<file path="config.mk">
export PLATFORM = asap7
export DESIGN_NAME = pipe_spawner
export DESIGN_NICKNAME = d
export VERILOG_FILES = /design/src/rtl/pipe_spawner.sv
export SDC_FILE = /design/constraint.sdc
export NUM_CORES = 1
export LEC_CHECK = 0
export BUFFER_PORTS_ARGS = -buffer_cell BUFx2_ASAP7_75t_R
export CAP_MARGIN = 20
export CORE_MARGIN = 1
export CORE_UTILIZATION = 28
export CORNER = WC
export DETAILED_ROUTE_END_ITERATION = 12
export SLEW_MARGIN = 5
export SYNTH_ARGS = -nofsm -noshare
export SYNTH_HDL_FRONTEND = slang
export SYNTH_SLANG_ARGS = --single-unit
</file>
<file path="constraint.sdc">
# times in ps, capacitances in fF
create_clock -name clk -period 782 [get_ports clk]
set_clock_uncertainty 10 [all_clocks]
set_input_delay 234.6 -clock clk [delete_from_list [all_inputs] [get_ports clk]]
set_output_delay 234.6 -clock clk [all_outputs]
set_load 0.5 [all_outputs]
</file>
<file path="src/rtl/pipe_spawner.sv">
// pipe_spawner: scrolls a field of pipe columns across the LED playfield.
// Each column holds a valid bit and a 3-bit gap index. New columns enter at
// the right edge on every scroll tick, and a pipe is inserted every SPACING
// ticks. The pixel map and the bird-column mask are decoded combinationally
// from the column registers.
// Optional feature: define PIPE_SPAWNER_SCORE_EN to build the saturating
// pipes-passed score counter. Without it, score is tied to zero.
module pipe_spawner #(
   parameter int ROWS       = 16,
   parameter int COLS       = 16,
   parameter int SCROLL_DIV = 16,
   parameter int SPACING    = 4,
   parameter int GAP_BASE   = 4,
   parameter int GAP_H      = 4,
   parameter int BIRD_COL   = 3
) (
   input  logic                 clk,
   input  logic                 reset,
   input  logic                 over,
   input  logic [2:0]           rnd,
   output logic [ROWS*COLS-1:0] pipe_map,
   output logic [ROWS-1:0]      bird_mask,
   output logic                 scroll,
   output logic                 spawn,
   output logic [7:0]           score
);

   localparam int TW = (SCROLL_DIV > 1) ? $clog2(SCROLL_DIV) : 1;
   localparam int SW = (SPACING > 1) ? $clog2(SPACING) : 1;
   localparam logic [TW-1:0] TICK_LAST = TW'(SCROLL_DIV - 1);
   localparam logic [SW-1:0] SPC_LAST  = SW'(SPACING - 1);

   logic [TW-1:0]         tick_q, tick_d;
   logic [SW-1:0]         spc_q, spc_d;
   logic [COLS-1:0]       valid_q, valid_d;
   logic [COLS-1:0][2:0]  gap_q, gap_d;
   logic                  scroll_q, scroll_d;
   logic                  spawn_q, spawn_d;

   // A pixel is lit in a valid column everywhere except inside its gap window.
   function automatic logic pixel_lit(input logic v, input logic [2:0] g, input int r);
      int lo;
      int hi;
      lo = GAP_BASE + int'(g);
      hi = lo + GAP_H - 1;
      return v && ((r < lo) || (r > hi));
   endfunction

   // Tick and spacing counters; over freezes both and suppresses the scroll.
   always_comb begin
      tick_d   = tick_q;
      spc_d    = spc_q;
      scroll_d = 1'b0;
      spawn_d  = 1'b0;
      if (!over) begin
         if (tick_q == TICK_LAST) begin
            tick_d   = '0;
            scroll_d = 1'b1;
            if (spc_q == SPC_LAST) begin
               spawn_d = 1'b1;
               spc_d   = '0;
            end else begin
               spc_d = spc_q + SW'(1);
            end
         end else begin
            tick_d = tick_q + TW'(1);
         end
      end
   end

   // Column shift: everything moves one column left, new column enters at the right.
   always_comb begin
      valid_d = valid_q;
      gap_d   = gap_q;
      if (scroll_d) begin
         for (int i = 0; i < COLS - 1; i++) begin
            valid_d[i] = valid_q[i+1];
            gap_d[i]   = gap_q[i+1];
         end
         valid_d[COLS-1] = spawn_d;
         gap_d[COLS-1]   = spawn_d ? rnd : 3'd0;
      end
   end

   // State registers and the one-cycle scroll/spawn pulses.
   always_ff @(posedge clk or posedge reset) begin
      if (reset) begin
         tick_q   <= '0;
         spc_q    <= '0;
         valid_q  <= '0;
         gap_q    <= '0;
         scroll_q <= 1'b0;
         spawn_q  <= 1'b0;
      end else begin
         tick_q   <= tick_d;
         spc_q    <= spc_d;
         valid_q  <= valid_d;
         gap_q    <= gap_d;
         scroll_q <= scroll_d;
         spawn_q  <= spawn_d;
      end
   end

   assign scroll = scroll_q;
   assign spawn  = spawn_q;

   // Decode the full pixel map from the column registers.
   always_comb begin
      pipe_map = '0;
      for (int r = 0; r < ROWS; r++) begin
         for (int c = 0; c < COLS; c++) begin
            pipe_map[r*COLS+c] = pixel_lit(valid_q[c], gap_q[c], r);
         end
      end
   end

   // Pipe pixels in the bird's column, used for collision detection.
   always_comb begin
      bird_mask = '0;
      for (int r = 0; r < ROWS; r++) begin
         bird_mask[r] = pipe_map[r*COLS+BIRD_COL];
      end
   end

`ifdef PIPE_SPAWNER_SCORE_EN
   logic [7:0] score_q, score_d;

   // Saturating increment so the score sticks at 255.
   function automatic logic [7:0] sat_inc(input logic [7:0] v);
      return (v == 8'hFF) ? v : v + 8'd1;
   endfunction

   // A pipe is passed when a valid column leaves the bird's column on a scroll.
   always_comb begin
      score_d = score_q;
      if (scroll_d && valid_q[BIRD_COL]) begin
         score_d = sat_inc(score_q);
      end
   end

   // Score register.
   always_ff @(posedge clk or posedge reset) begin
      if (reset) begin
         score_q <= 8'd0;
      end else begin
         score_q <= score_d;
      end
   end

   assign score = score_q;
`else
   assign score = 8'd0;
`endif

endmodule

</file>
After elaboration in Yosys (flattened, before gate mapping)
Cells that the tools add are included.
{ "op_classes": {"n_eq_ne": 2, "bitwise_logic": 1, "magnitude_cmp": 512, "n_reduce_logical": 513, "mux": 8, "addsub": 50} }
{ "ops": {"columns": ["cell", "count"], "rows": [
  ["$gt A5 B32 Y1 const A", 128],
  ["$lt A5 B32 Y1 const A", 112],
  ["$gt A4 B32 Y1 const A", 64],
  ["$lt A4 B32 Y1 const A", 64],
  ["$gt A3 B32 Y1 const A", 32],
  ["$lt A3 B32 Y1 const A", 32],
  ["$add A32 B4 Y32 const B", 16],
  ["$gt A1 B32 Y1 const A", 16],
  ["$gt A2 B32 Y1 const A", 16],
  ["$lt A1 B32 Y1 const A", 16],
  ["$lt A2 B32 Y1 const A", 16],
  ["$sub A32 B2 Y32 const B", 16],
  ["$logic_and A1 B1 Y1", 256],
  ["$logic_or A1 B1 Y1", 256],
  ["$add A3 B3 Y4 const A", 16],
  ["$lt A4 B4 Y1 const A", 16],
  ["$mux W1", 5],
  ["$add A4 B1 Y4 const B", 1],
  ["$eq A4 B4 Y1 const B", 1],
  ["$mux W4", 1],
  ["$mux W3", 1],
  ["$add A2 B1 Y2 const B", 1],
  ["$eq A2 B2 Y1 const B", 1],
  ["$mux W2", 1],
  ["2 further kinds", 2]
]} }
{ "totals": {"out_inout_bits": 282, "input_bits": 6, "register_bits": 72} }

Depth between registers and ports, before layout
Gate-level depths: netlist of run 1.
{ "depth": {"word_depth": 6, "depth_mapped": 6, "ltp_nobuf": 3} }

Least setup slack after synthesis of run 1
Ideal clock, no wire load.
{ "synth_path": {"path_kind": "register -> output", "from": "register valid_q[3]", "to": "output pipe_map[179]", "stages_incl_launch_ff": 5, "path_buffers": 2, "t_arrival_ps": 278.6, "setup_slack_ps": 258.8, "path_cell_list": "DFFASRHQNx1 BUFx2 INVx1 AND2x2 BUFx2"} }
{ "synth_between": {"elab_chain_len": 1} }
{ "synth_lines": {"columns": ["element", "line_no", "text"], "rows": [
  ["from (decl)", "35", "logic [COLS-1:0] valid_q, valid_d;"],
  ["from (signal assigned)", "97", "valid_q <= valid_d;"],
  ["$logic_and A1 B1 Y1", "46", "return v && ((r < lo) || (r > hi));"],
  ["to (decl)", "21", "output logic [ROWS*COLS-1:0] pipe_map,"]
]} }
Every way passes these cells.

Final worst setup path of run 1
Ends and elaborated chain as after synthesis.

==> flow_summary.yaml, run 1 <==
die:
  start_util_pct: 28.53
  die-area_um2: 361.3
  io_pins: 288
  die_w_um: 19.01
  die_y_um: 19.01
  coreArea_um2: 283.8
  row_count: 62
pwr:
  vdd.ir_drop.worst_mv: 1.529
  seqPwrFrac_pct: 29.6
  power_switching_share_pct: 37.99
  powerDensity_nw_per_um2: 6304
  p_comb_share_pct: 60.4
  power.static_leakage_nw: 1149
  clock_power_share_pct: 10.0
  cellInternalPower_mw: 0.3848
  switchingPower_mw: 0.2365
yosys:
  synth_comb_area_leader: "simple AND/OR/NAND/NOR gates"
  syn_area_um2: 80.99
  synth.yosys.warnings: 1
  yosysUniqueCellTypes: 23
  synth_top_area_share_pct: 33.70
  postSynthRegisterBits: 72
  synth_simple_gate_area_share_pct: 28.14
  synthesis.area_per_instance_um2: 0.1205
  yosys.area_share.adder_pct: 0
  ys_seq_area_share_pct: 33.70
  synth_xor_xnor_area_share_pct: 1.188
  synth_area_leaders: "DFFASRHQNx1_ASAP7_75t_R, BUFx2_ASAP7_75t_R, AOI21x1_ASAP7_75t_R, AND2x2_ASAP7_75t_R, OA21x2_ASAP7_75t_R"
  synth-compound-area-share_pct: 20.99
  area_leader_netlist: "DFFASRHQNx1_ASAP7_75t_R"
  synthCells: 672
placement:
  dp.cells: 1000
  hpwl_after_dpl_um: 1432
  gp_congestion: 0.5414
  portBuffers: 279
routing:
  top_signal_layer_used: "M5"
  drt-m2-wl_um: 750
  detailroute.wirelength.m4_um: 193
  wirelength_um: 1924
  via_count: 6142
  detail_route.vias_per_cell: 6.051
  iteration_0_drc_markers: 122
  routed-wl-m3_um: 893
  wl_per_cell_um: 1.896
  drt.antenna.violating_nets: 0
  first_pass_iters: 3
  drt_drc_violations_left: 0
sta:
  grt_setup_unrepaired: "no"
  achievable-frequency_mhz: 1488
  worstMarginPinSlew_ps: 250.8
  final_min_period_over_clock_period_pct: 85.93
  setup_tns_ps: 0
  finalWorstPathRequiredPeriod_ps: 672.0
  setup-violations-final: 0
  report.final.slew_viol_count: 0
  hold_violations: 0
  holdWs_ps: 97.50
  relSlewSlack_pct: 21.61
finish:
  antenna_cells_inserted: 0
  area_delta_synth_final_pct: 21.91
  post_route_cells_drive_above_1_share_pct: 55.22
  instances_no_fill: 1015
  layout.nets: 893
min_path:
  worstHoldPathType: "flip-flop to flip-flop"
  hold_path_startpoint: "tick_q[3]$_DFFE_PP0N_"
  worst_hold_path.num_cells: 1
  min_to: "tick_q[3]$_DFFE_PP0N_"
flow_run:
  maxCapViolCount: 0
clocking:
  numCtsBuffers: 9
  cts_sinks: 72
  cts_root_buf: "BUFx4_ASAP7_75t_R"
  clock_tree.buffer_depth: 2
  cts_tree: "done"
  postCtsSetupBuffers: 0
  cts_htree_levels: 3
  clkLatencyLatePin_ps: 92
  post_cts_resize_count: 0
  worst_setup_hold_path_clk_slew_ps: 34
  cts-hold-fix-buffers: 0
critical_path:
  worst_setup_path_end_kind: "output port"
  r2r_slack_ps: 304
  critPathRequiredTime_ps: 537
  timing_worst_setup_path_type: "flip-flop to output port"
  crit-reg2reg-launch: "tick_q[0]$_DFFE_PP0N_"
  worstPathCellList: "INVx1 -> AND2x2 -> BUFx2"
  critPathArrivalTime_ps: 427
  slowest_stage: "DFFASRHQNx1_ASAP7_75t_R"
  register_to_register_path_depth: 4
  path_delay_family: "flip-flops"
  timing.rr.end: "gap_q[17]$_DFFE_PP0P_"
  worst_path_largest_cell_delay_ps: 137
  critPathBufInv: 2
  worst-path-max-fanout: 18
  critPathLaunchType: "flip-flop"
grt:
  first_global_vias: 5740
  grt_remaining_overflow: 0
  grtUsageTotal_pct: 6.297
  grt_start_max_net_pins: 70
  grt_pass1_wl_um: 2984
status:
  outcome: "complete, no violations"
-- cells by family (layout without fill, tap and decap cells) --
kind of cell / count (synthesis) / count (layout)
AO/OA/AOI/OAI: 152 / 152
other: 2 / 80
buffers and inverters: 180 / 321
XOR/XNOR: 6 / 6
AND/OR/NAND/NOR: 260 / 260
flip-flops: 72 / 72
-- sequential cells by signal, indices dropped and copies added (netlist names) --
name     flops
gap_q       48
valid_q     16
tick_q       4
spc_q        2
scroll       1
spawn        1
-- cells in the mapped netlist (all sizes together) --
master,count
OR5,1
OR2,29
TIEHI,1
TIELO,1
BUF,156
DFFASRHQN,72
NOR2,48
XOR2,4
AND3,22
NAND2,25
OR4,1
XNOR2,2
OA21,42
AND2,116
OAI21,18
AOI21,88
OR3,18
INV,24
AO21,4
-- worst register-to-register path, stage delays in order (launching register included) --
cell and delay, ps:
DFFASRHQNx1_ASAP7_75t_R 121, OR5x1_ASAP7_75t_R 99, BUFx3_ASAP7_75t_R 110, AND2x2_ASAP7_75t_R 81
AOI21x1_ASAP7_75t_R 21
-- final cells by class --
class | instances | area (µm²)
repair buffers | 282 | 20.62
fillers | 1455 | 185.1
tie cells | 80 | 3.499
multi-input cells | 418 | 40.75
clock inverters | 1 | 0.08748
inverters | 24 | 1.123
clock buffers | 14 | 1.750
well taps | 124 | 3.616
flip-flops and latches | 72 | 27.29
-- layer usage --
layer | global-route usage, % | up-vias
M1 | - | 2383
M2 | 13.66 | 3219
M3 | 12.28 | 385
M4 | 3.289 | 155
M5 | 1.635 | 0
M6 | 0 | 0
M7 | 0 | -
-- worst max-delay path by stage --
stage                                 from                      end  cells after the start  slack, ps
finish              valid_q[3]$_DFFE_PP0P_            pipe_map[179]                      3        110
global route        valid_q[3]$_DFFE_PP0P_            bird_mask[11]                      3         78
CTS                 valid_q[3]$_DFFE_PP0P_            pipe_map[179]                      3         98
detailed placement                    over    gap_q[12]$_DFFE_PP0P_                      5        167
global placement                      over  valid_q[15]$_DFFE_PP0P_                      5        170
floorplan                            reset     gap_q[0]$_DFFE_PP0P_                      1        208
-- power groups by stage --
stage | clock [mW] | combinational (mW) | sequential, mW
3_5_place_dp | 0 | 0.384 | 0.188
3_3_place_gp | 0 | 0.383 | 0.188
4_1_cts | 0.0637 | 0.385 | 0.186
2_1_floorplan | 0 | 0.301 | 0.137
6_report | 0.0621 | 0.376 | 0.184
5_1_grt | 0.0668 | 0.403 | 0.189
-- stage by stage --
stage | utilization, % | total power [mW] | setup WS, ps | area (µm²)
floorplan | - | 0.4371 | 207.8 | 84.40
CTS | 34.79 | 0.6344 | 97.52 | 98.74
finish | 34.79 | 0.6225 | 110.0 | 98.74
global route | 34.79 | 0.6585 | 77.77 | 98.74
global placement | 34.14 | 0.5712 | 169.5 | 96.90
detailed placement | 34.14 | 0.5721 | 167.1 | 96.90
-- placed cells by master, fill, tap and decap left out, drive strengths merged --
| master | count |
|---|---|
| AND2 | 116 |
| AND3 | 22 |
| AO21 | 4 |
| AOI21 | 88 |
| BUF | 296 |
| DFFASRHQN | 72 |
| INV | 25 |
| NAND2 | 25 |
| NOR2 | 48 |
| OA21 | 42 |
| OAI21 | 18 |
| OR2 | 29 |
| OR3 | 18 |
| OR4 | 1 |
| OR5 | 1 |
| TIEHI | 72 |
| TIELO | 8 |
| XNOR2 | 2 |
| XOR2 | 4 |
No activity file was read; power rests on OpenSTA's default activity.
==> run 2, diff against run 1 <==
Settings changed: PLACE_DENSITY set to 0.62.
==> run 2 against run 1 <==
- worst hold slack gained 2.4 ps
- power down 1.1%
- flip-flop and latch count stayed put
==> flow_summary.yaml, run 2 (synthesis gave the netlist of run 1 again) <==
sta:
  setup-violations-final: 0
  setup_tns_ps: 0
  report.final.slew_viol_count: 0
  hold_violations: 0
  finalWorstPathRequiredPeriod_ps: 669.8
  grt_setup_unrepaired: "no"
  worstMarginPinSlew_ps: 249.6
  achievable-frequency_mhz: 1493
  final_min_period_over_clock_period_pct: 85.65
  relSlewSlack_pct: 21.99
die:
  die_y_um: 19.01
  die_w_um: 19.01
  start_util_pct: 28.53
  row_count: 62
  coreArea_um2: 283.8
  io_pins: 288
  die-area_um2: 361.3
grt:
  grt_start_max_net_pins: 70
  grtUsageTotal_pct: 6.269
  grt_remaining_overflow: 0
  first_global_vias: 5774
  grt_pass1_wl_um: 2971
routing:
  via_count: 6080
  drt.antenna.violating_nets: 0
  wirelength_um: 1903
  first_pass_iters: 3
  iteration_0_drc_markers: 77
  wl_per_cell_um: 1.873
  detail_route.vias_per_cell: 5.984
  drt_drc_violations_left: 0
critical_path:
  worst_setup_path_end_kind: "output port"
  r2r_slack_ps: 303
  worst-path-max-fanout: 18
  timing.rr.end: "gap_q[12]$_DFFE_PP0P_"
  critPathRequiredTime_ps: 537
  critPathLaunchType: "flip-flop"
  critPathArrivalTime_ps: 425
  crit_end: "bird_mask[11]"
  register_to_register_path_depth: 4
  timing_worst_setup_path_type: "flip-flop to output port"
  crit-reg2reg-launch: "tick_q[0]$_DFFE_PP0N_"
  cp-startpoint: "valid_q[3]$_DFFE_PP0P_"
clocking:
  cts_root_buf: "BUFx4_ASAP7_75t_R"
  worst_setup_hold_path_clk_slew_ps: 35
  cts_tree: "done"
  clkLatencyLatePin_ps: 92
  numCtsBuffers: 9
  cts-hold-fix-buffers: 0
  clock_tree.buffer_depth: 2
  postCtsSetupBuffers: 0
  cts_htree_levels: 3
  post_cts_resize_count: 0
  cts_sinks: 72
pwr:
  power.static_leakage_nw: 1146
  powerDensity_nw_per_um2: 6245
  vdd.ir_drop.worst_mv: 1.815
  finalPower_mw: 0.6156
finish:
  instances_no_fill: 1016
  most-common-layout-cells: "BUFx2_ASAP7_75t_R, AND2x2_ASAP7_75t_R, AOI21x1_ASAP7_75t_R"
  area_delta_synth_final_pct: 21.71
  antenna_cells_inserted: 0
  largest_registers: "gap_q x48, valid_q x16, tick_q x4"
  final_common_cell: "BUFx2_ASAP7_75t_R"
  postLayoutCellArea_um2: 98.58
  layout.nets: 894
  top_register: "gap_q"
  flip_flop_count_of_the_largest_register_all_copies_and_words_added: 48
  post_route_cells_drive_above_1_share_pct: 55.27
placement:
  gp_congestion: 0.5280
  dpl-instance-area_um2: 96.97
  hpwl_after_dpl_um: 1427
  dp.cells: 1001
  portBuffers: 279
status:
  outcome: "complete, no violations"
min_path:
  worstHoldPathType: "flip-flop to flip-flop"
flow_run:
  maxCapViolCount: 0
==> run 2: cell types whose count changed in the layout (fill, tap and decap cells not counted), sizes merged <==
cell	delta
INV	+1
==> run 2: power breakdown <==
group / leakage [nW] / internal [mW] / switching, mW
clock: 26.8 / 0.0266 / 0.0291
combinational: 915 / 0.231 / 0.143
sequential: 203 / 0.121 / 0.0631
total: 1150 / 0.379 / 0.236
==> run 2: per-stage QoR <==
stage / utilization, % / worst slack (ps) / hold slack, ps
3_5_place_dp: 34.16 / 168.8 / 97.03
3_3_place_gp: 34.16 / 170.4 / 98.25
4_1_cts: 34.73 / 104.4 / 99.51
6_report: 34.73 / 112.2 / 99.91
5_1_grt: 34.73 / 85.47 / 103.4
2_1_floorplan: - / 207.8 / 93.58
==> run 2: worst min path at each step <==
stage / from / to / slack [ps] / depth (start not counted)
after floorplan: tick_q[3]$_DFFE_PP0N_ / tick_q[3]$_DFFE_PP0N_ / 94 / 1
after global placement: tick_q[3]$_DFFE_PP0N_ / tick_q[3]$_DFFE_PP0N_ / 98 / 1
after detailed placement: tick_q[3]$_DFFE_PP0N_ / tick_q[3]$_DFFE_PP0N_ / 97 / 1
after CTS: tick_q[3]$_DFFE_PP0N_ / tick_q[3]$_DFFE_PP0N_ / 100 / 1
after global routing: tick_q[3]$_DFFE_PP0N_ / tick_q[3]$_DFFE_PP0N_ / 103 / 1
final: tick_q[3]$_DFFE_PP0N_ / tick_q[3]$_DFFE_PP0N_ / 100 / 1
==> run 2: cell type report <==
class,instances,area [µm²]
sequential,72,27.29
inverter,24,1.123
timing repair buffer,283,20.69
tie,80,3.499
multi-input combinational,418,40.75
clock buffer,13,1.443
tap,124,3.616
clock inverter,2,0.1604
fill,1487,185.3
==> run 2: critical path: stages, from the launching register on <==
cell and delay (ps):
DFFASRHQNx1_ASAP7_75t_R 136, INVx1_ASAP7_75t_R 107, AND2x2_ASAP7_75t_R 61, BUFx2_ASAP7_75t_R 28
==> run 2: layer usage <==
metal / global-route usage (%) / vias to the layer above / wire (µm)
M4: 3.149 / 155 / 178
M5: 1.545 / 0 / 79
M7: 0 / - / 0
M2: 13.92 / 3165 / 750
M6: 0 / 0 / 0
M3: 12.13 / 375 / 894
M1: - / 2385 / -
==> run 3, diff against run 2 <==
Clock period 782 ps to 760 ps, I/O delays scaled along.
==> run 3 against run 2 <==
- die area stayed put
- flip-flop and latch count stayed put
- count of clock-buffer cells in the layout is 1 higher
- combinational power is 3% higher
- via count is 0.61% higher
- non-clock buffer count stayed put
- worst setup slack worse by 15 ps
- worst hold slack worse by 0.25 ps
- global-route usage hardly changed
- critical path depth stayed put
- first-iteration DRC count is 64% higher
- critical endpoint unchanged
==> flow_summary.yaml, run 3 (synthesis gave the netlist of run 1 again) <==
sta:
  setup-violations-final: 0
  worstMarginPinSlew_ps: 253.4
  relSlewSlack_pct: 20.81
  setup_tns_ps: 0
  slack_of_the_critical_path_ps: 97.63
  finalWorstPathRequiredPeriod_ps: 662.4
  grt_setup_unrepaired: "no"
  hold_violations: 0
  final_min_period_over_clock_period_pct: 87.15
  achievable-frequency_mhz: 1510
  report.final.slew_viol_count: 0
routing:
  via_count: 6117
  iteration_0_drc_markers: 126
  wl_per_cell_um: 1.886
  detail_route.vias_per_cell: 6.027
  first_pass_iters: 2
  drt.antenna.violating_nets: 0
  drt_drc_violations_left: 0
  wirelength_um: 1914
pwr:
  powerDensity_nw_per_um2: 6442
  cellInternalPower_mw: 0.3916
  seqPwrFrac_pct: 30.0
  switchingPower_mw: 0.2422
  clock_power_share_pct: 9.0
  vdd.ir_drop.worst_mv: 1.869
  power_switching_share_pct: 38.14
  power.static_leakage_nw: 1146
  p_comb_share_pct: 61.0
finish:
  area_delta_synth_final_pct: 21.69
  most-common-layout-cells: "BUFx2_ASAP7_75t_R, AND2x2_ASAP7_75t_R, AOI21x1_ASAP7_75t_R"
  flip_flop_count_of_the_largest_register_all_copies_and_words_added: 48
  antenna_cells_inserted: 0
  multiInputGateArea_um2: 40.75
  largest_registers: "gap_q x48, valid_q x16, tick_q x4"
  top_register: "gap_q"
  final_common_cell: "BUFx2_ASAP7_75t_R"
  layout.filler_cells: 1485
  layout.nets: 894
  ff_latch_area_um2: 27.29
  layout.core_utilization_pct: 34.72
  post_route_cells_drive_above_1_share_pct: 55.22
die:
  io_pins: 288
  start_util_pct: 28.53
  coreArea_um2: 283.8
  die_w_um: 19.01
  die_y_um: 19.01
  row_count: 62
  die-area_um2: 361.3
clocking:
  postCtsSetupBuffers: 0
  clkLatencyLatePin_ps: 91
  worst_setup_hold_path_clk_slew_ps: 32
  post_cts_resize_count: 0
  cts_tree: "done"
  cts_sinks: 72
  cts_htree_levels: 3
  numCtsBuffers: 9
  cts-hold-fix-buffers: 0
  clock_tree.buffer_depth: 2
  cts_root_buf: "BUFx4_ASAP7_75t_R"
placement:
  gp_congestion: 0.5321
  hpwl_after_dpl_um: 1440
  dp_worst_setup_slack_ps: 150.0
  portBuffers: 279
status:
  outcome: "complete, no violations"
min_path:
  worst_hold_path.num_cells: 1
  worstHoldPathType: "flip-flop to flip-flop"
grt:
  grt_remaining_overflow: 0
  first_global_vias: 5696
  grtUsageTotal_pct: 6.260
  grt_start_max_net_pins: 70
  grt_pass1_wl_um: 2965
critical_path:
  worst-path-max-fanout: 18
  critPathRequiredTime_ps: 522
  critPathArrivalTime_ps: 424
  register_to_register_path_depth: 4
  critPathLaunchType: "flip-flop"
  worst_setup_path_end_kind: "output port"
  timing_worst_setup_path_type: "flip-flop to output port"
flow_run:
  maxCapViolCount: 0
## run 3: changes by cell type in the layout (fill, tap and decap cells not counted)
cell,change
BUFx10_ASAP7_75t_R,-1
INVx3_ASAP7_75t_R,-1
BUFx8_ASAP7_75t_R,+2
INVx4_ASAP7_75t_R,-1
## run 3: power by group through the flow
| stage | Sequential [mW] | Combinational [mW] | Clock, mW |
|---|---|---|---|
| global placement | 0.194 | 0.393 | 0 |
| finish | 0.190 | 0.387 | 0.0573 |
| global route | 0.195 | 0.414 | 0.0615 |
| detailed placement | 0.194 | 0.395 | 0 |
| floorplan | 0.141 | 0.309 | 0 |
| CTS | 0.192 | 0.396 | 0.0591 |
## run 3: metrics by stage
step	instances	hold slack (ps)	cell area [µm²]	power [mW]
2_1_floorplan	750	93.58	84.40	0.4497
3_3_place_gp	1001	98.48	96.97	0.5870
3_5_place_dp	1001	96.70	96.97	0.5884
4_1_cts	1015	99.48	98.56	0.6462
5_1_grt	1015	103.2	98.56	0.6705
6_report	1015	99.67	98.56	0.6349
## run 3: path summary, 6_finish.rpt
check / slack [ps] / startpoint / to
worst max-delay path: 98 / valid_q[3]$_DFFE_PP0P_ / bird_mask[11]
worst min-delay path: 100 / tick_q[3]$_DFFE_PP0N_ / tick_q[3]$_DFFE_PP0N_
worst max register to register: 282 / tick_q[0]$_DFFE_PP0N_ / gap_q[11]$_DFFE_PP0P_
worst min register to register: 100 / tick_q[3]$_DFFE_PP0N_ / tick_q[3]$_DFFE_PP0N_
max in group asynchronous: 420 / reset / gap_q[9]$_DFFE_PP0P_
min in group asynchronous: 160 / reset / tick_q[2]$_DFFE_PP0N_
## run 3: worst max-delay path, cell delays in order (launching register included)
cell and delay, ps:
DFFASRHQNx1_ASAP7_75t_R 135, INVx1_ASAP7_75t_R 108, AND2x2_ASAP7_75t_R 61, BUFx2_ASAP7_75t_R 29
## run 3: routing by layer
layer  up-vias  wire length [µm]  track usage, %
M4         157               181           3.128
M6           0                 0               0
M3         388               889           12.04
M5           0                88           1.747
M1        2384                 -               -
M2        3188               755           13.82
M7           -                 0               0
## run 3: layout make-up
| type | instances | share of cell area, % |
|---|---|---|
| Tap cell | 124 | 3.669 |
| Timing Repair Buffer | 283 | 20.99 |
| Sequential cell | 72 | 27.69 |
| Clock buffer | 14 | 1.612 |
| Inverter | 24 | 1.139 |
| Multi-Input combinational cell | 418 | 41.35 |
| Tie cell | 80 | 3.550 |
